Note: the PDK is modified. The flow below ran on IHP SG13G2 with a modified .lib file, in which the cells' delays, pin capacitances and power were randomly rescaled. The results are therefore not those of the original IHP SG13G2. The other PDK files (.lef, .gds, wire RC) are unchanged.

==> src/rtl/game_pkg.sv <==
// Shared encodings and default timing for the whack-a-mole phase sequencer.
package game_pkg;

  localparam int unsigned DISP_W          = 32;
  localparam int unsigned SECS_W          = 6;
  localparam int unsigned DEF_CLK_HZ      = 100_000_000;
  localparam int unsigned DEF_COUNTDOWN_S = 5;
  localparam int unsigned DEF_GAME_S      = 30;

  typedef enum logic [1:0] {
    PH_IDLE      = 2'd0,
    PH_COUNTDOWN = 2'd1,
    PH_PLAY      = 2'd2,
    PH_DONE      = 2'd3
  } phase_e;

endpackage

==> src/rtl/sync_edge_detect.sv <==
// Two-flop synchronizer for an asynchronous level plus a one-cycle rising-edge pulse.
module sync_edge_detect (
  input  logic clk,
  input  logic reset,
  input  logic d,
  output logic pulse
);

  logic r_sync1;
  logic r_sync2;
  logic r_prev;

  always_ff @(posedge clk or negedge reset) begin
    if (!reset) begin
      r_sync1 <= 1'b0;
      r_sync2 <= 1'b0;
      r_prev  <= 1'b0;
    end else begin
      r_sync1 <= d;
      r_sync2 <= r_sync1;
      r_prev  <= r_sync2;
    end
  end

  assign pulse = r_sync2 & ~r_prev;

endmodule

==> src/rtl/game_phase_ctrl.sv <==
// Whack-a-mole sequencer: IDLE -> countdown -> timed play with scoring -> game over.
module game_phase_ctrl #(
  parameter int unsigned CLK_HZ      = game_pkg::DEF_CLK_HZ,
  parameter int unsigned COUNTDOWN_S = game_pkg::DEF_COUNTDOWN_S,
  parameter int unsigned GAME_S      = game_pkg::DEF_GAME_S
) (
  input  logic        clk,
  input  logic        reset,
  input  logic        start,
  input  logic        hit,
  output logic        game_begin,
  output logic [1:0]  phase,
  output logic [31:0] display_value,
  output logic [5:0]  time_left,
  output logic        mole_enable,
  output logic        game_over
);

  import game_pkg::*;

  localparam int unsigned PRESC_W = (CLK_HZ > 1) ? $clog2(CLK_HZ) : 1;
  localparam logic [PRESC_W-1:0] PRESC_MAX   = PRESC_W'(CLK_HZ - 1);
  localparam logic [SECS_W-1:0]  SECS_CD     = SECS_W'(COUNTDOWN_S);
  localparam logic [SECS_W-1:0]  SECS_GAME   = SECS_W'(GAME_S);

  logic w_start_pulse;
  logic w_hit_pulse;
  logic w_counting;
  logic w_tick;

  phase_e              r_state, w_state_d;
  logic [PRESC_W-1:0]  r_presc, w_presc_d;
  logic [SECS_W-1:0]   r_secs, w_secs_d;
  logic [DISP_W-1:0]   r_score, w_score_d;

  logic [DISP_W-1:0]   r_disp, w_disp_d;
  logic [SECS_W-1:0]   r_time_left, w_time_left_d;
  logic                r_game_begin, r_mole, r_over;

  sync_edge_detect u_start_sync (
    .clk   (clk),
    .reset (reset),
    .d     (start),
    .pulse (w_start_pulse)
  );

  sync_edge_detect u_hit_sync (
    .clk   (clk),
    .reset (reset),
    .d     (hit),
    .pulse (w_hit_pulse)
  );

  assign w_counting = (r_state == PH_COUNTDOWN) || (r_state == PH_PLAY);
  assign w_tick     = w_counting && (r_presc == PRESC_MAX);

  always_comb begin
    w_state_d = r_state;
    w_secs_d  = r_secs;
    w_score_d = r_score;
    // Prescaler rests at 0 outside timed phases, so every timed phase starts a full second.
    if (!w_counting || w_tick) w_presc_d = '0;
    else                       w_presc_d = r_presc + 1'b1;

    case (r_state)
      PH_IDLE, PH_DONE: begin
        if (w_start_pulse) begin
          w_state_d = PH_COUNTDOWN;
          w_secs_d  = SECS_CD;
          w_presc_d = '0;
        end
      end
      PH_COUNTDOWN: begin
        if (w_tick) begin
          if (r_secs > 1) begin
            w_secs_d = r_secs - 1'b1;
          end else begin
            w_state_d = PH_PLAY;
            w_secs_d  = SECS_GAME;
            w_score_d = '0;
          end
        end
      end
      PH_PLAY: begin
        // A hit landing on the final tick still counts.
        if (w_hit_pulse && (r_score != '1)) w_score_d = r_score + 1'b1;
        if (w_tick) begin
          if (r_secs > 1) begin
            w_secs_d = r_secs - 1'b1;
          end else begin
            w_state_d = PH_DONE;
            w_secs_d  = '0;
          end
        end
      end
      default: w_state_d = PH_IDLE;
    endcase

    // Outputs are derived from next state so they update on the same edge as phase.
    case (w_state_d)
      PH_COUNTDOWN:     w_disp_d = {{(DISP_W - SECS_W){1'b0}}, w_secs_d};
      PH_PLAY, PH_DONE: w_disp_d = w_score_d;
      default:          w_disp_d = '0;
    endcase
    w_time_left_d = (w_state_d == PH_PLAY) ? w_secs_d : '0;
  end

  always_ff @(posedge clk or negedge reset) begin
    if (!reset) begin
      r_state      <= PH_IDLE;
      r_presc      <= '0;
      r_secs       <= '0;
      r_score      <= '0;
      r_disp       <= '0;
      r_time_left  <= '0;
      r_game_begin <= 1'b0;
      r_mole       <= 1'b0;
      r_over       <= 1'b0;
    end else begin
      r_state      <= w_state_d;
      r_presc      <= w_presc_d;
      r_secs       <= w_secs_d;
      r_score      <= w_score_d;
      r_disp       <= w_disp_d;
      r_time_left  <= w_time_left_d;
      r_game_begin <= (w_state_d == PH_PLAY) || (w_state_d == PH_DONE);
      r_mole       <= (w_state_d == PH_PLAY);
      r_over       <= (w_state_d == PH_DONE);
    end
  end

  assign phase         = r_state;
  assign display_value = r_disp;
  assign time_left     = r_time_left;
  assign game_begin    = r_game_begin;
  assign mole_enable   = r_mole;
  assign game_over     = r_over;

endmodule

==> config.mk <==
export PLATFORM = ihp-sg13g2
export DESIGN_NAME = game_phase_ctrl
export DESIGN_NICKNAME = d
export VERILOG_FILES = /design/src/rtl/game_pkg.sv /design/src/rtl/sync_edge_detect.sv /design/src/rtl/game_phase_ctrl.sv
export SDC_FILE = /design/constraint.sdc
export NUM_CORES = 1
export LEC_CHECK = 0
export BUFFER_PORTS_ARGS = -buffer_cell sg13g2_buf_2
export CAP_MARGIN = 20
export CORE_MARGIN = 20
export CORE_UTILIZATION = 63
export CTS_CLUSTER_DIAMETER = 30
export CTS_CLUSTER_SIZE = 6
export DETAILED_ROUTE_END_ITERATION = 7
export LIB_FILES = /design/modified/sg13g2_stdcell_typ_1p20V_25C.lib
export PLACE_DENSITY = 0.87
export SYNTH_ARGS = -nofsm -noshare
export SYNTH_HDL_FRONTEND = slang
export SYNTH_SLANG_ARGS = --single-unit
==> constraint.sdc <==
create_clock -name clk -period 5.4 [get_ports clk]
set_clock_uncertainty 0.05 [all_clocks]
set_input_delay 1.08 -clock clk [delete_from_list [all_inputs] [get_ports clk]]
set_output_delay 1.08 -clock clk [all_outputs]
set_load 0.02 [all_outputs]
==> ihp-sg13g2_excerpts/config.mk <==
# Some lines of ihp-sg13g2/config.mk
# A value set with ?= is a default, which the design's own settings replace.
export DONT_USE_CELLS += \
sg13g2_lgcp_1 \
sg13g2_sighold \
sg13g2_slgcp_1 \
sg13g2_dfrbp_2
export CORE_MARGIN ?= 17.5
export PLACE_DENSITY ?= 0.65
export MIN_ROUTING_LAYER    ?= Metal2
export MAX_ROUTING_LAYER    ?= Metal5
==> ihp-sg13g2_excerpts/tech.lef <==
# Some lines of ihp-sg13g2/lef/sg13g2_tech.lef
LAYER Metal2
  TYPE ROUTING ;
  DIRECTION VERTICAL ;
  PITCH 0.48 ;
  WIDTH 0.20 ;
END Metal2
LAYER Metal3
  TYPE ROUTING ;
  DIRECTION HORIZONTAL ;
  PITCH 0.42 ;
  WIDTH 0.20 ;
END Metal3
LAYER Metal4
  TYPE ROUTING ;
  DIRECTION VERTICAL ;
  PITCH 0.48 ;
  WIDTH 0.20 ;
END Metal4
LAYER Metal5
  TYPE ROUTING ;
  DIRECTION HORIZONTAL ;
  PITCH 0.42 ;
  WIDTH 0.20 ;
END Metal5
# Some lines of ihp-sg13g2/lef/sg13g2_stdcell.lef
SITE CoreSite
  CLASS CORE ;
  SIZE 0.48 BY 3.78 ;
END CoreSite
==> ihp-sg13g2_excerpts/setRC.tcl <==
# Some lines of ihp-sg13g2/setRC.tcl
# Resistance in kohm and capacitance in pF, per um of wire. Final timing uses extracted values instead.
set_layer_rc -layer Metal2 -resistance 2.53519E-03 -capacitance 1.69121E-04
set_layer_rc -layer Metal3 -resistance 1.54329E-03 -capacitance 1.82832E-04
set_layer_rc -layer Metal4 -resistance 6.31424E-04 -capacitance 1.66454E-04
set_layer_rc -layer Metal5 -resistance 6.84051E-04 -capacitance 8.57431E-05
set_wire_rc -signal -resistance 2.07259E-03 -capacitance 1.73072E-04
set_wire_rc -clock -resistance 2.48603E-03 -capacitance 1.44812E-04
==> ihp-sg13g2_excerpts/modified/cells.lib <==
/* Modified .lib (not the original IHP SG13G2 values) */
/* An excerpt, not the whole library; the values are the modified ones that the flow read. It holds,
   for a selection of cell families, the type with the most total area after synthesis of run 1. It
   also covers part of the worst setup path after layout of run 1. Delay tables are given for some
   arcs of that path, cut to the rows and columns near its slews and loads. Of an arc's conditions,
   only those that set its delay on the path are kept. Further tables are examples, with their first
   few index points only. Everything else is left out. */
/* /design/modified/sg13g2_stdcell_typ_1p20V_25C.lib (modified) */
library (sg13g2_stdcell_typ_1p20V_25C) {
  delay_model : table_lookup;
  capacitive_load_unit (1,pf);
  leakage_power_unit : "1pW";
  time_unit : "1ns";
  voltage_unit : "1V";
  input_threshold_pct_fall : 50;
  input_threshold_pct_rise : 50;
  nom_voltage : 1.2;
  output_threshold_pct_fall : 50;
  output_threshold_pct_rise : 50;
  slew_lower_threshold_pct_fall : 20;
  slew_lower_threshold_pct_rise : 20;
  slew_upper_threshold_pct_fall : 80;
  slew_upper_threshold_pct_rise : 80;
  power_lut_template (POWER_7x7ds1) {
    variable_1 : input_transition_time;
    variable_2 : total_output_net_capacitance;
  }
  lu_table_template (TIMING_DELAY_7x7ds1) {
    variable_1 : input_net_transition;
    variable_2 : total_output_net_capacitance;
  }
  power_lut_template (passive_POWER_7x1ds1) {
    variable_1 : input_transition_time;
  }
  cell (sg13g2_a21oi_1) {
    area : 9.072;
    cell_leakage_power : 147.675;
    pin (Y) {
      direction : "output";
      function : "!((A1*A2)+B1)";
      timing () {
        related_pin : "A1";
        timing_sense : negative_unate;
        timing_type : combinational;
        cell_rise (TIMING_DELAY_7x7ds1) {
          index_1 ("0.0186, 0.0966, 0.174");
          index_2 ("0.001, 0.0234, 0.039");
          values ( \
            "0.0436265, 0.166194, 0.249924", \
            "0.0675625, 0.196381, 0.280506", \
            "0.080665, 0.22176, 0.306956" \
          );
        }
      }
    }
    pin (A1) {
      direction : "input";
      capacitance : 0.00370712;
    }
    pin (A2) {
      direction : "input";
      capacitance : 0.00375087;
    }
    pin (B1) {
      direction : "input";
      capacitance : 0.0035403;
    }
  }
  cell (sg13g2_and2_1) {
    area : 9.072;
    cell_leakage_power : 172.013;
    pin (X) {
      direction : "output";
      function : "(A*B)";
      timing () {
        related_pin : "A";
        timing_sense : positive_unate;
        timing_type : combinational;
        cell_rise (TIMING_DELAY_7x7ds1) {
          index_1 ("0.0186, 0.0966, 0.174");
          index_2 ("0.001, 0.0234, 0.039");
          values ( \
            "0.0808829, 0.1648, 0.218118", \
            "0.120154, 0.205259, 0.258484", \
            "0.145925, 0.232038, 0.285539" \
          );
        }
      }
    }
    pin (A) {
      direction : "input";
      capacitance : 0.00244086;
    }
    pin (B) {
      direction : "input";
      capacitance : 0.00243468;
    }
  }
  cell (sg13g2_buf_1) {
    area : 7.2576;
    cell_leakage_power : 84.9441;
    pin (X) {
      direction : "output";
      function : "A";
      timing () {
        related_pin : "A";
        timing_sense : positive_unate;
        timing_type : combinational;
        cell_rise (TIMING_DELAY_7x7ds1) {
          index_1 ("0.174, 0.3294, 0.6408");
          index_2 ("0.039, 0.0648");
          values ( \
            "0.345092, 0.460909", \
            "0.396359, 0.511653", \
            "0.470308, 0.585456" \
          );
        }
      }
    }
    pin (A) {
      direction : "input";
      capacitance : 0.00221812;
    }
  }
  cell (sg13g2_dfrbpq_1) {
    area : 48.9888;
    cell_leakage_power : 648.355;
    pin (Q) {
      direction : "output";
      function : "IQ";
      timing () {
        related_pin : "CLK";
        timing_sense : non_unate;
        timing_type : rising_edge;
        cell_rise (TIMING_DELAY_7x7ds1) {
          index_1 ("0.0186, 0.0966, 0.174");
          index_2 ("0.001, 0.0234, 0.039");
          values ( \
            "0.251662, 0.356705, 0.426444", \
            "0.312152, 0.41812, 0.488046", \
            "0.353479, 0.459253, 0.52916" \
          );
        }
      }
    }
    pin (CLK) {
      direction : "input";
      capacitance : 0.00337901;
      internal_power () {
        rise_power (passive_POWER_7x1ds1) {
          index_1 ("0.0186, 0.0966, 0.174");
          values ( \
            "0.0118201, 0.0114067, 0.011435" \
          );
        }
      }
    }
    pin (D) {
      direction : "input";
      capacitance : 0.00173194;
    }
    pin (RESET_B) {
      direction : "input";
      capacitance : 0.00620573;
    }
    ff (IQ,IQN) {
      clear : "RESET_B'";
      clocked_on : "CLK";
      next_state : "D";
    }
  }
  cell (sg13g2_inv_1) {
    area : 5.4432;
    cell_leakage_power : 64.2633;
    pin (Y) {
      direction : "output";
      function : "!(A)";
      timing () {
        related_pin : "A";
        timing_sense : negative_unate;
        timing_type : combinational;
        cell_rise (TIMING_DELAY_7x7ds1) {
          index_1 ("0.0186, 0.0966, 0.174");
          index_2 ("0.001, 0.0234, 0.039");
          values ( \
            "0.0267341, 0.110366, 0.166578", \
            "0.0517834, 0.165593, 0.224045", \
            "0.0642971, 0.209339, 0.274608" \
          );
        }
      }
    }
    pin (A) {
      direction : "input";
      capacitance : 0.0028101;
    }
  }
  cell (sg13g2_mux2_1) {
    area : 18.144;
    cell_leakage_power : 184.754;
    pin (X) {
      direction : "output";
      function : "(!S*A0)+(S*A1)";
      timing () {
        related_pin : "A0";
        timing_sense : positive_unate;
        timing_type : combinational;
        cell_rise (TIMING_DELAY_7x7ds1) {
          index_1 ("0.0186, 0.0966");
          index_2 ("0.001, 0.0234, 0.039");
          values ( \
            "0.105757, 0.200291, 0.259712", \
            "0.153296, 0.248276, 0.307826" \
          );
        }
      }
    }
    pin (A0) {
      direction : "input";
      capacitance : 0.0030308;
    }
    pin (A1) {
      direction : "input";
      capacitance : 0.00314422;
    }
    pin (S) {
      direction : "input";
      capacitance : 0.00550484;
    }
  }
  cell (sg13g2_nand2_1) {
    area : 7.2576;
    cell_leakage_power : 60.9342;
    pin (Y) {
      direction : "output";
      function : "!(A*B)";
      timing () {
        related_pin : "B";
        timing_sense : negative_unate;
        timing_type : combinational;
        cell_fall (TIMING_DELAY_7x7ds1) {
          index_1 ("0.0966, 0.174, 0.3294");
          index_2 ("0.001, 0.0234");
          values ( \
            "0.0728272, 0.201373", \
            "0.0902449, 0.239558", \
            "0.112646, 0.302055" \
          );
        }
      }
      internal_power () {
        related_pin : "B";
        rise_power (POWER_7x7ds1) {
          index_1 ("0.0186, 0.0966");
          index_2 ("0.001, 0.0234, 0.039");
          values ( \
            "0.00168797, 0.00181564, 0.00179428", \
            "0.00155596, 0.00169785, 0.00170234" \
          );
        }
      }
    }
    pin (A) {
      direction : "input";
      capacitance : 0.00334768;
    }
    pin (B) {
      direction : "input";
      capacitance : 0.00345462;
    }
  }
  cell (sg13g2_nand4_1) {
    area : 10.8864;
    pin (Y) {
      direction : "output";
      function : "!(A*B*C*D)";
      timing () {
        related_pin : "B";
        timing_sense : negative_unate;
        timing_type : combinational;
        cell_fall (TIMING_DELAY_7x7ds1) {
          index_1 ("0.0966, 0.174, 0.3294");
          index_2 ("0.001, 0.0234, 0.039");
          values ( \
            "0.118467, 0.343094, 0.493074", \
            "0.140954, 0.380146, 0.531228", \
            "0.173445, 0.44753, 0.604919" \
          );
        }
      }
    }
    pin (A) {
      direction : "input";
      capacitance : 0.00333039;
    }
    pin (B) {
      direction : "input";
      capacitance : 0.00349199;
    }
    pin (C) {
      direction : "input";
      capacitance : 0.00351372;
    }
    pin (D) {
      direction : "input";
      capacitance : 0.00347923;
    }
  }
  cell (sg13g2_nor2_1) {
    area : 7.2576;
    cell_leakage_power : 80.4358;
    pin (Y) {
      direction : "output";
      function : "!(A+B)";
      timing () {
        related_pin : "B";
        timing_sense : negative_unate;
        timing_type : combinational;
        cell_rise (TIMING_DELAY_7x7ds1) {
          index_1 ("0.0186, 0.0966, 0.174");
          index_2 ("0.001, 0.0234");
          values ( \
            "0.0506845, 0.240074", \
            "0.0833952, 0.290559", \
            "0.101064, 0.338122" \
          );
        }
      }
      internal_power () {
        related_pin : "B";
        rise_power (POWER_7x7ds1) {
          index_1 ("0.0186, 0.0966, 0.174");
          index_2 ("0.001, 0.0234");
          values ( \
            "0.00167468, 0.00198792", \
            "0.00161214, 0.00179802", \
            "0.00172767, 0.00178143" \
          );
        }
      }
    }
    pin (A) {
      direction : "input";
      capacitance : 0.0026758;
    }
    pin (B) {
      direction : "input";
      capacitance : 0.00256877;
    }
  }
  cell (sg13g2_nor4_2) {
    area : 21.7728;
    pin (Y) {
      direction : "output";
      function : "!(A+B+C+D)";
      timing () {
        related_pin : "C";
        timing_sense : negative_unate;
        timing_type : combinational;
        cell_rise (TIMING_DELAY_7x7ds1) {
          index_1 ("0.0966, 0.174");
          index_2 ("0.001, 0.0468, 0.078");
          values ( \
            "0.164686, 0.561459, 0.826009", \
            "0.187444, 0.596191, 0.861083" \
          );
        }
      }
    }
    pin (A) {
      direction : "input";
      capacitance : 0.00506781;
    }
    pin (B) {
      direction : "input";
      capacitance : 0.0050311;
    }
    pin (C) {
      direction : "input";
      capacitance : 0.00499141;
    }
    pin (D) {
      direction : "input";
      capacitance : 0.00486989;
    }
  }
  cell (sg13g2_o21ai_1) {
    area : 9.072;
    cell_leakage_power : 112.71;
    pin (Y) {
      direction : "output";
      function : "!((A1+A2)*B1)";
      timing () {
        related_pin : "A1";
        timing_sense : negative_unate;
        timing_type : combinational;
        cell_rise (TIMING_DELAY_7x7ds1) {
          index_1 ("0.0186, 0.0966, 0.174");
          index_2 ("0.001, 0.0234");
          values ( \
            "0.0614942, 0.205737", \
            "0.0877204, 0.235549", \
            "0.104773, 0.261064" \
          );
        }
      }
    }
    pin (A1) {
      direction : "input";
      capacitance : 0.00354013;
    }
    pin (A2) {
      direction : "input";
      capacitance : 0.00350763;
    }
    pin (B1) {
      direction : "input";
      capacitance : 0.00337011;
    }
  }
  cell (sg13g2_or2_1) {
    area : 9.072;
    cell_leakage_power : 116.044;
    pin (X) {
      direction : "output";
      function : "(A+B)";
      timing () {
        related_pin : "A";
        timing_sense : positive_unate;
        timing_type : combinational;
        cell_rise (TIMING_DELAY_7x7ds1) {
          index_1 ("0.0186, 0.0966");
          index_2 ("0.001, 0.0234");
          values ( \
            "0.0704584, 0.152926", \
            "0.116913, 0.200035" \
          );
        }
      }
    }
    pin (A) {
      direction : "input";
      capacitance : 0.00239469;
    }
    pin (B) {
      direction : "input";
      capacitance : 0.00222821;
    }
  }
  cell (sg13g2_xor2_1) {
    area : 14.5152;
    cell_leakage_power : 144.157;
    pin (X) {
      direction : "output";
      function : "(A^B)";
      timing () {
        related_pin : "B";
        timing_sense : positive_unate;
        timing_type : combinational;
        when : "!A";
        cell_fall (TIMING_DELAY_7x7ds1) {
          index_1 ("0.0966, 0.174");
          index_2 ("0.001, 0.0234, 0.039");
          values ( \
            "0.139101, 0.216422, 0.260432", \
            "0.165457, 0.244724, 0.289261" \
          );
        }
      }
    }
    pin (A) {
      direction : "input";
      capacitance : 0.00654961;
    }
    pin (B) {
      direction : "input";
      capacitance : 0.0058546;
    }
  }
}
The following results are with the modified .lib, not the original.
## Use of the excerpt's cells after synthesis of run 1

Cells by type:

| library cell | number | total area (um^2) |
|---|---|---|
| dfrbpq_1 | 113 | 5,535.7 |
| nor2_1 | 60 | 435.5 |
| nand2_1 | 54 | 391.9 |
| nand4_1 | 24 | 261.3 |
| xor2_1 | 18 | 261.3 |
| a21oi_1 | 27 | 244.9 |
| and2_1 | 26 | 235.9 |
| buf_1 | 27 | 196.0 |
| o21ai_1 | 21 | 190.5 |
| inv_1 | 21 | 114.3 |
| mux2_1 | 6 | 108.9 |
| or2_1 | 12 | 108.9 |
| nor4_2 | 4 | 87.1 |
| types not in the excerpt (18) | 138 | 1,520.3 |
| total | 551 | 9,692.4 |

## Cell delays on the worst setup path of the routed design of run 1

Loads are pin plus wire capacitance. Wire resistance can move a delay away from a plain table lookup.

| launch | value |
|---|---|
| path type | register -> register |
| clock arrival at the launching flip-flop | 0.7431 ns |

Arcs:

| library cell | pins | edge in and out | wire delay to the input (ns) | slew at the input (ns) | fanout | load (pF) | cell delay (ns) | output arrival (ns) |
|---|---|---|---|---|---|---|---|---|
| dfrbpq_1 | CLK -> Q | rise -> rise | 0.0000 | 0.0607 | 6 | 0.0262 | 0.4020 | 1.1450 |
| nand4_1 | B -> Y | rise -> fall | 0.0004 | 0.1803 | 3 | 0.0170 | 0.3140 | 1.4594 |
| nor3_1 | A -> Y | fall -> rise | 0.0003 | 0.2741 | 3 | 0.0129 | 0.3535 | 1.8133 |
| nand2_1 | B -> Y | rise -> fall | 0.0001 | 0.3027 | 2 | 0.0107 | 0.1874 | 2.0008 |
| nor4_2 | C -> Y | fall -> rise | 0.0001 | 0.1280 | 7 | 0.0379 | 0.4967 | 2.4976 |
| buf_1 | A -> X | rise -> rise | 0.0009 | 0.5256 | 8 | 0.0442 | 0.4656 | 2.9641 |
| nand4_1 | D -> Y | rise -> fall | 0.0008 | 0.3003 | 1 | 0.0077 | 0.2526 | 3.2175 |
| xor2_1 | B -> X | fall -> fall | 0.0001 | 0.1653 | 2 | 0.0093 | 0.1918 | 3.4094 |
| nor2_1 | B -> Y | fall -> rise | 0.0001 | 0.1159 | 1 | 0.0085 | 0.1594 | 3.5688 |

| at the end point | value |
|---|---|
| arrival time | 3.5690 ns |
| required time | 5.8520 ns |
| slack | 2.2830 ns |

The following results are with the modified .lib, not the original.
==> flow_metrics.env, run 1 <==
export IMPL_post_cts_resized=0
export IMPL_fanout_violations=1
export IMPL_power_density_mw_per_mm2=181
export IMPL_yosysTopAreaCell="dfrbpq_1"
export IMPL_power_share_clock_pct=35.6
export IMPL_postCtsSetupRepairBufs=0
export IMPL_dp_cells=599
export IMPL_register_area_mm2=0.00554
export IMPL_wirelength_um=17900
export IMPL_cp_required_ps=5850
export IMPL_drtIter0Drc=258
export IMPL_hp_start="u_start_sync.r_sync1$_DFF_PN0_"
export IMPL_crit_fanout=8
export IMPL_stdcell_count=663
export IMPL_synth_commonest_cells="dfrbpq_1, nor2_1, nand2_1"
export IMPL_slew_headroom_pct=78.5
export IMPL_die_y_um=164
export IMPL_fin_tns_setup_ps=0
export IMPL_worstPathArrival_ps=3570
export IMPL_first_pass_iters=5
export IMPL_reg2reg_from="r_score[2]$_DFF_PN0_"
export IMPL_clockBufferDepth=3
export IMPL_final_period_utilization_pct=57.7
export IMPL_drv_slew=0
export IMPL_rr_worst_depth=8
export IMPL_synthCells=551
export IMPL_drc=0
export IMPL_ir_worst_vdd_mv=3.59
export IMPL_yosys_warnings=1
export IMPL_synth_nets=555
export IMPL_hold_end="u_start_sync.r_sync2$_DFF_PN0_"
export IMPL_synth_main_ff_cell="dfrbpq_1"
export IMPL_comb_power_share_pct=3.0
export IMPL_hp_class="reg2reg"
export IMPL_htree_levels=5
export IMPL_coreArea_mm2=0.0150
export IMPL_finalWeightedCongestion=0.492
export IMPL_cts_tree="built"
export IMPL_grt_usage_pct=9.12
export IMPL_wl_per_cell_um=27.1
export IMPL_r2r_end="r_score[12]$_DFF_PN0_"
export IMPL_syn_area_mm2=0.00969
export IMPL_vias=4499
export IMPL_grt_pass1_vias=4350
export IMPL_cts_hold_buf=0
export IMPL_n_antenna_cell=0
export IMPL_fmax_ghz=0.321
export IMPL_start_kind="flop"
export IMPL_initial_core_util_pct=64.7
export IMPL_final_hold_viol_count=0
export IMPL_port_buffers=46
export IMPL_dieWidth_um=164
export IMPL_final_nets=654
export IMPL_drv_cap=0
export IMPL_numCtsBuffers=49
export IMPL_p_int_mw=1.67
export IMPL_yosysMostFrequentCell="dfrbpq_1"
export IMPL_fin_crit_ps=3120
export IMPL_multiInputGateArea_mm2=0.00373
export IMPL_vias_per_cell=6.79
export IMPL_worst_slew_pin_slew_ps=538
export IMPL_die_area_mm2=0.0269
export IMPL_drive_gt1_share_pct=17.8
export IMPL_path_class="reg2reg"
export IMPL_grt_pass1_wl_um=28500
export IMPL_synth_seq_cells=113
export IMPL_grt_setup_unrepaired="no"
export IMPL_yosysUniqueCellTypes=31
export IMPL_route_metal3_wl_um=7550
export IMPL_power_switching_mw=0.344
export IMPL_cts_root_buf="buf_4"
export IMPL_cts_clk_slew_worst_paths_ps=60
export IMPL_clock_sinks=113
export IMPL_seq_power_share_pct=61.4
export IMPL_whs_path_depth=0
export IMPL_clk_latency_ps=750
export IMPL_wl_metal2_um=9370
export IMPL_antenna_found_initial=0
export IMPL_switching_share_pct=17.0
export IMPL_dr_wl_metal4_um=1010
export IMPL_nFillCells=633
export IMPL_tap_cells=0
export IMPL_synth_top_cell_area_share_pct=57.1
export IMPL_reg2reg_setup_slack_ps=2280
export IMPL_dp_hpwl_um=12500
export IMPL_syn2layout_area_growth_pct=15.1
export IMPL_finalSetupViolations=0
export IMPL_grt_overflow=0
export IMPL_critPathCaptureType="flop"
export IMPL_grt_max_degree=17
export IMPL_synth_avg_cell_area_um2=17.6
export IMPL_synth_area_leaders="dfrbpq_1, nor2_1, nand2_1"
export IMPL_placementRows=32
export IMPL_io_pins=47
export IMPL_seq_area_frac_synth_pct=57.1
export IMPL_p_leak_nw=409
export IMPL_ant_nets=0
export IMPL_outcome="finished with violations"
export IMPL_violations="fanout limit"
## cell type report
class                           count  area share [%]
Clock buffer                       64            9.63
Inverter                           21            1.02
Multi-Input combinational cell    380            33.4
Sequential cell                   113            49.6
Timing Repair Buffer               85            6.28
## state kept, by name, indices dropped and copies added, names as in the netlist, 6 cells and up
| name | flops |
|---|---|
| display_value | 32 |
| r_score | 32 |
| r_presc | 27 |
| r_secs | 6 |
| time_left | 6 |
## power by group through the flow
stage | sequential, mW | combinational (mW) | clock, mW
2_1_floorplan | 1.26 | 0.0321 | 0
3_3_place_gp | 1.26 | 0.0572 | 0
3_5_place_dp | 1.26 | 0.0609 | 0
4_1_cts | 1.24 | 0.0618 | 0.719
5_1_grt | 1.24 | 0.0678 | 0.766
6_report | 1.24 | 0.0616 | 0.718
## cells by family after synthesis
family / Yosys count / synth area share (%)
and+or+nand+nor: 277 / 25.8
DFF: 113 / 57.1
AOI/OAI and AO/OA: 66 / 6.89
buffers and inverters: 58 / 4.40
xor gates and xnor gates: 31 / 4.64
muxes: 6 / 1.12
## metal layers
| metal | vias up | global-route usage, % | share of wire [%] |
|---|---|---|---|
| Metal5 | - | 0 | 0.072 |
| Metal4 | 2 | 0.103 | 5.6 |
| Metal3 | 220 | 13.5 | 42 |
| Metal2 | 2101 | 24.2 | 52 |
| Metal1 | 2176 | - | - |
## per-stage QoR
step	instance area [µm²]	hold slack [ps]	utilization, %	power, mW	setup slack (ps)
CTS	11200	283	74.5	2.02	2320
global placement	10100	254	67.3	1.32	2520
finish	11200	282	74.5	2.02	2280
global route	11200	285	74.5	2.07	2070
detailed placement	10100	256	67.3	1.32	2390
floorplan	9690	252	-	1.29	2900
## placed cells by master, fill, tap and decap left out, types with 13 or more instances in the layout
cell type / count
a21oi_1: 27
and2_1: 26
buf_1: 39
buf_2: 46
buf_4: 48
buf_8: 16
dfrbpq_1: 113
inv_1: 21
nand2_1: 54
nand3_1: 41
nand4_1: 24
nor2_1: 60
o21ai_1: 21
xnor2_1: 13
xor2_1: 18
## worst max-delay path, stage by stage (launching register included)
cell	delay [ps]
dfrbpq_1	400
nand4_1	310
nor3_1	350
nand2_1	190
nor4_2	500
buf_1	470
nand4_1	250
xor2_1	190
nor2_1	160
## worst max path at each step
stage | start | to | slack, ps | cells past startpoint
CTS | r_score[2]$_DFF_PN0_ | r_score[12]$_DFF_PN0_ | 2320 | 8
finish | r_score[2]$_DFF_PN0_ | r_score[12]$_DFF_PN0_ | 2280 | 8
floorplan | r_presc[0]$_DFF_PN0_ | r_presc[24]$_DFF_PN0_ | 2900 | 9
detailed placement | r_presc[0]$_DFF_PN0_ | display_value[21]$_DFF_PN0_ | 2390 | 9
global placement | reset | r_secs[3]$_DFF_PN0_ | 2520 | 4
global route | r_presc[1]$_DFF_PN0_ | display_value[23]$_DFF_PN0_ | 2070 | 9
Note: power is estimated with default switching activity, not from simulation.
==> run 2: changes to the inputs <==
--- a/config.mk
+++ b/config.mk
@@ -8,12 +8,12 @@
 export BUFFER_PORTS_ARGS = -buffer_cell sg13g2_buf_2
 export CAP_MARGIN = 20
 export CORE_MARGIN = 20
-export CORE_UTILIZATION = 63
+export CORE_UTILIZATION = 53
 export CTS_CLUSTER_DIAMETER = 30
 export CTS_CLUSTER_SIZE = 6
 export DETAILED_ROUTE_END_ITERATION = 7
 export LIB_FILES = /design/modified/sg13g2_stdcell_typ_1p20V_25C.lib
-export PLACE_DENSITY = 0.87
+export PLACE_DENSITY = 0.78
 export SYNTH_ARGS = -nofsm -noshare
 export SYNTH_HDL_FRONTEND = slang
 export SYNTH_SLANG_ARGS = --single-unit
==> constraint.sdc (replaced) <==
create_clock -name clk -period 2.5 [get_ports clk]
set_clock_uncertainty 0.05 [all_clocks]
set_input_delay 0.5 -clock clk [delete_from_list [all_inputs] [get_ports clk]]
set_output_delay 0.5 -clock clk [all_outputs]
set_load 0.02 [all_outputs]
The following results are with the modified .lib, not the original.
==> run 2 against run 1 <==
Net effect:
- the run still ends with fanout limit unresolved
- sequential power is 120% higher
- via count is 3.0% higher
- critical path depth is 2 higher
- critical endpoint is now display_value[13]$_DFF_PN0_
==> flow_metrics.env, run 2 (synthesis gave the netlist of run 1 again) <==
export IMPL_syn2layout_area_growth_pct=24.3
export IMPL_n_antenna_cell=0
export IMPL_final_hold_viol_count=0
export IMPL_grt_usage_pct=7.91
export IMPL_slew_headroom_pct=83.0
export IMPL_numCtsBuffers=49
export IMPL_rr_worst_depth=10
export IMPL_nFillCells=810
export IMPL_fmax_ghz=0.404
export IMPL_reg2reg_setup_slack_ps=20
export IMPL_power_share_clock_pct=35.3
export IMPL_outcome="finished with violations"
export IMPL_p_int_mw=3.63
export IMPL_worst_slew_pin_slew_ps=425
export IMPL_coreArea_mm2=0.0178
export IMPL_grt_overflow=0
export IMPL_drv_slew=0
export IMPL_comb_power_share_pct=3.3
export IMPL_die_area_mm2=0.0307
export IMPL_fin_ws_ps=23.6
export IMPL_dp_hpwl_um=12700
export IMPL_vias_per_cell=6.29
export IMPL_htree_levels=5
export IMPL_ant_nets=0
export IMPL_die_y_um=175
export IMPL_final_period_utilization_pct=99.1
export IMPL_placementRows=35
export IMPL_vias=4633
export IMPL_clockBufferDepth=3
export IMPL_path_class="reg2reg"
export IMPL_clk_latency_ps=760
export IMPL_layout_commonest_cell="dfrbpq_1"
export IMPL_drtIter0Drc=287
export IMPL_violations="fanout limit"
export IMPL_dieWidth_um=175
export IMPL_final_util_pct=67.5
export IMPL_drv_cap=0
export IMPL_critPathCaptureType="flop"
export IMPL_p_leak_nw=614
export IMPL_finalSetupViolations=0
export IMPL_grt_pass1_vias=4500
export IMPL_port_buffers=46
export IMPL_cts_clk_slew_worst_paths_ps=70
export IMPL_pre_cts_ws_ps=-89.2
export IMPL_power_density_mw_per_mm2=363
export IMPL_cts_root_buf="buf_4"
export IMPL_layout_common_cells="dfrbpq_1, buf_1, buf_2, nor2_1, nand2_1"
export IMPL_cp_required_ps=2980
export IMPL_crit_fanout=7
export IMPL_finalWeightedCongestion=0.504
export IMPL_first_pass_iters=5
export IMPL_fin_crit_ps=2480
export IMPL_start_kind="flop"
export IMPL_fanout_violations=1
export IMPL_initial_core_util_pct=54.3
export IMPL_io_pins=47
export IMPL_power_switching_mw=0.744
export IMPL_seq_power_share_pct=61.4
export IMPL_grt_setup_unrepaired="yes"
export IMPL_ir_worst_vdd_mv=5.38
export IMPL_grt_pass1_wl_um=28500
export IMPL_antenna_found_initial=0
export IMPL_clock_sinks=113
export IMPL_cts_tree="built"
export IMPL_wirelength_um=18300
export IMPL_r2r_end="display_value[13]$_DFF_PN0_"
export IMPL_reg2reg_from="r_score[0]$_DFF_PN0_"
export IMPL_drive_gt1_share_pct=24.2
export IMPL_switching_share_pct=17.0
export IMPL_final_nets=727
export IMPL_grt_max_degree=17
export IMPL_drc=0
export IMPL_tap_cells=0
export IMPL_worstPathArrival_ps=2960
export IMPL_wl_per_cell_um=24.9
export IMPL_hp_class="in2async"
## run 2: worst max-delay path by stage
stage	startpoint	cells after the start	slack, ps	end
detailed placement	r_score[11]$_DFF_PN0_	8	-90	display_value[6]$_DFF_PN0_
global placement	r_score[11]$_DFF_PN0_	8	80	display_value[9]$_DFF_PN0_
floorplan	r_presc[0]$_DFF_PN0_	9	30	r_presc[24]$_DFF_PN0_
finish	r_score[0]$_DFF_PN0_	10	20	display_value[13]$_DFF_PN0_
CTS	r_presc[0]$_DFF_PN0_	8	20	game_over$_DFF_PN0_
global route	r_score[0]$_DFF_PN0_	10	-160	display_value[13]$_DFF_PN0_
## run 2: worst max-delay path: stages (launching register included)
cell and delay, ps:
dfrbpq_2 340, nand4_1 270, nor4_2 280, buf_8 250, and4_2 280, nor4_2 130, buf_8 200, buf_8 130
nand2_2 60, nand3_1 170, a21oi_1 110
## run 2: through the flow
step	hold slack (ps)	instances	total power [mW]	instance area (µm²)	setup TNS, ps
floorplan	252	551	2.79	9690	0
global placement	255	636	2.86	10500	0
detailed placement	255	636	2.86	10500	-304
CTS	183	705	4.37	11600	0
global route	154	736	4.50	12000	-2260
finish	184	736	4.37	12000	0
## run 2: metal layers
metal	vias to the layer above	wire length, µm	share of wire, %	GRT usage [%]
Metal1	2324	-	-	-
Metal2	2143	9690	53	20.4
Metal3	163	7740	42	12.2
Metal4	3	838	4.6	0.0148
Metal5	-	24	0.13	0
## run 2: layout make-up
cell class	instances	area (µm²)	area share [%]
clock buffers	64	1070	8.92
inverters	21	114	0.949
flip-flops and latches	113	5550	46.1
repair buffers	158	1460	12.1
multi-input cells	380	3850	32.0
## run 2: what timing repair did
item	CTS	global route
setup endpoints to repair	32	79
resized for setup	5	47
hold buffers	2	0
hold endpoints to repair	2	0
setup buffers	3	31
pin swaps	4	39
## run 2: power groups by stage
stage	clock network, mW	registers [mW]	logic, mW
global placement	0	2.72	0.131
CTS	1.55	2.68	0.142
detailed placement	0	2.73	0.137
global route	1.66	2.68	0.158
floorplan	0	2.72	0.0692
finish	1.55	2.69	0.143
==> run 3: changes to the inputs <==
--- a/config.mk
+++ b/config.mk
@@ -12,6 +12,7 @@
 export CTS_CLUSTER_DIAMETER = 30
 export CTS_CLUSTER_SIZE = 6
 export DETAILED_ROUTE_END_ITERATION = 7
+export HOLD_SLACK_MARGIN = 0.15
 export LIB_FILES = /design/modified/sg13g2_stdcell_typ_1p20V_25C.lib
 export PLACE_DENSITY = 0.78
 export SYNTH_ARGS = -nofsm -noshare
==> constraint.sdc (replaced) <==
create_clock -name clk -period 2.2 [get_ports clk]
set_clock_uncertainty 0.05 [all_clocks]
set_input_delay 0.44 -clock clk [delete_from_list [all_inputs] [get_ports clk]]
set_output_delay 0.44 -clock clk [all_outputs]
set_load 0.02 [all_outputs]
The following results are with the modified .lib, not the original.
==> run 3 against run 2 <==
Net effect:
- clock power rose by 15%
- fmax fell by 7.0%
- core utilization rose by 5.9 points
- design area rose by 8.7%
- final cell count rose by 11%
- largest cell class unchanged
- register-to-register slack got worse by 490 ps
- the run ends with fanout limit, setup timing unresolved
- global-route usage rose by 0.83 points
- first-iteration DRC count rose by 1.0%
- die area did not move
- flip-flop and latch count did not move
- power rose by 15%
- worst hold slack improved by 86 ps
==> flow_metrics.env, run 3 (synthesis gave the netlist of run 1 again) <==
export IMPL_outcome="finished with violations"
export IMPL_violations="fanout limit, setup timing"
export IMPL_initial_core_util_pct=54.3
export IMPL_final_period_utilization_pct=121
export IMPL_die_y_um=175
export IMPL_grt_setup_unrepaired="yes"
export IMPL_final_hold_viol_count=0
export IMPL_coreArea_mm2=0.0178
export IMPL_clk_latency_ps=750
export IMPL_cp_required_ps=2670
export IMPL_port_buffers=46
export IMPL_crit_path_frequent_cell="nand4_1"
export IMPL_start_kind="flop"
export IMPL_htree_levels=5
export IMPL_dieWidth_um=175
export IMPL_reg2reg_setup_slack_ps=-460
export IMPL_worst_slew_pin_slew_ps=436
export IMPL_drc=0
export IMPL_fmax_ghz=0.375
export IMPL_numCtsBuffers=49
export IMPL_ir_worst_vdd_mv=4.35
export IMPL_drv_slew=0
export IMPL_grt_overflow=0
export IMPL_fin_ws_ps=-463
export IMPL_fin_crit_ps=2660
export IMPL_worst_path_buf_inv=2
export IMPL_critical_path_top_delay_family="simple AND/OR/NAND/NOR gates"
export IMPL_nFillCells=699
export IMPL_ant_nets=0
export IMPL_cts_tree="built"
export IMPL_drv_cap=0
export IMPL_path_class="reg2reg"
export IMPL_slowest_stage="nor4_2"
export IMPL_first_pass_iters=4
export IMPL_antenna_found_initial=0
export IMPL_io_pins=47
export IMPL_placementRows=35
export IMPL_hp_class="reg2reg"
export IMPL_vias=5093
export IMPL_pre_cts_ws_ps=-265
export IMPL_tap_cells=0
export IMPL_drtIter0Drc=290
export IMPL_worstPathArrival_ps=3140
export IMPL_slew_headroom_pct=82.6
export IMPL_crit_fanout=6
export IMPL_grt_max_degree=17
export IMPL_wl_per_cell_um=25.5
export IMPL_stdcell_count=818
export IMPL_register_area_mm2=0.00555
export IMPL_vias_per_cell=6.23
export IMPL_multiInputGateArea_mm2=0.00406
export IMPL_layout_commonest_cell="buf_1"
export IMPL_clockBufferDepth=3
export IMPL_syn2layout_area_growth_pct=35.1
export IMPL_cts_clk_slew_worst_paths_ps=70
export IMPL_fanout_violations=1
export IMPL_total_power_mw=5.04
export IMPL_power_density_mw_per_mm2=385
export IMPL_n_antenna_cell=0
export IMPL_grt_pass1_vias=4894
export IMPL_wirelength_um=20900
export IMPL_clock_sinks=113
export IMPL_finalWeightedCongestion=0.495
export IMPL_dp_hpwl_um=13600
export IMPL_finalSetupViolations=77
export IMPL_p_leak_nw=538
export IMPL_grt_usage_pct=8.74
export IMPL_final_util_pct=73.4
export IMPL_worstPathCellList="nand4_1 > nor4_2 > buf_1 > nand4_1 > buf_2 > nand4_1 > mux2_1 > nand2_1 > nand3_1"
export IMPL_layout_common_cells="buf_1, dfrbpq_1, buf_2, buf_4, nand2_1"
export IMPL_drive_gt1_share_pct=30.8
export IMPL_fin_tns_setup_ps=-18430
export IMPL_dp_cells=691
export IMPL_cp_slowest_stage_delay_ps=430
export IMPL_die_area_mm2=0.0307
export IMPL_grt_pass1_wl_um=31500
export IMPL_final_nets=808
export IMPL_critPathCaptureType="flop"
export IMPL_cts_root_buf="buf_4"
## run 3: cell types whose count changed in the layout (fill, tap and decap cells not counted), sizes merged
cell / before / now
buf: 220 / 301
dlygate4sd3: 2 / 3
## run 3: area by class of cell
type / count / share of cell area [%]
Timing Repair Buffer: 239 / 17.4
Clock buffer: 65 / 8.26
Inverter: 21 / 0.929
Sequential cell: 113 / 42.4
Multi-Input combinational cell: 380 / 31.0
## run 3: routing by layer
layer / vias to the layer above / global-route usage (%) / wire (µm)
Metal5: - / 0 / 22
Metal3: 196 / 13.9 / 9040
Metal4: 3 / 0.236 / 1030
Metal2: 2405 / 21.8 / 10800
Metal1: 2489 / - / -
## run 3: worst paths after layout
| check | start | end | depth (start not counted) |
|---|---|---|---|
| max | r_score[3]$_DFF_PN0_ | display_value[3]$_DFF_PN0_ | 9 |
| min | u_hit_sync.r_sync1$_DFF_PN0_ | u_hit_sync.r_sync2$_DFF_PN0_ | 0 |
| max reg2reg | r_score[3]$_DFF_PN0_ | display_value[3]$_DFF_PN0_ | 9 |
| min reg2reg | u_hit_sync.r_sync1$_DFF_PN0_ | u_hit_sync.r_sync2$_DFF_PN0_ | 0 |
| max in group asynchronous | reset | display_value[11]$_DFF_PN0_ | 4 |
| min in group asynchronous | reset | r_presc[26]$_DFF_PN0_ | 2 |
## run 3: through the flow
step,hold slack (ps),area (µm²)
finish,270,13100
detailed placement,254,10900
global placement,253,10900
global route,264,13100
CTS,271,12700
floorplan,252,9830
## run 3: repair_timing
item	CTS	global route
endpoints found under the setup margin	97	108
gates cloned	0	0
setup buffers	38	28
pin swaps	63	71
hold endpoints to repair	4	0
hold buffers	3	0
gates resized for setup	56	67
## run 3: where the power goes
part / switching, mW / internal, mW
Sequential: 0.0194 / 3.02
Clock: 0.717 / 1.06
Combinational: 0.142 / 0.0830
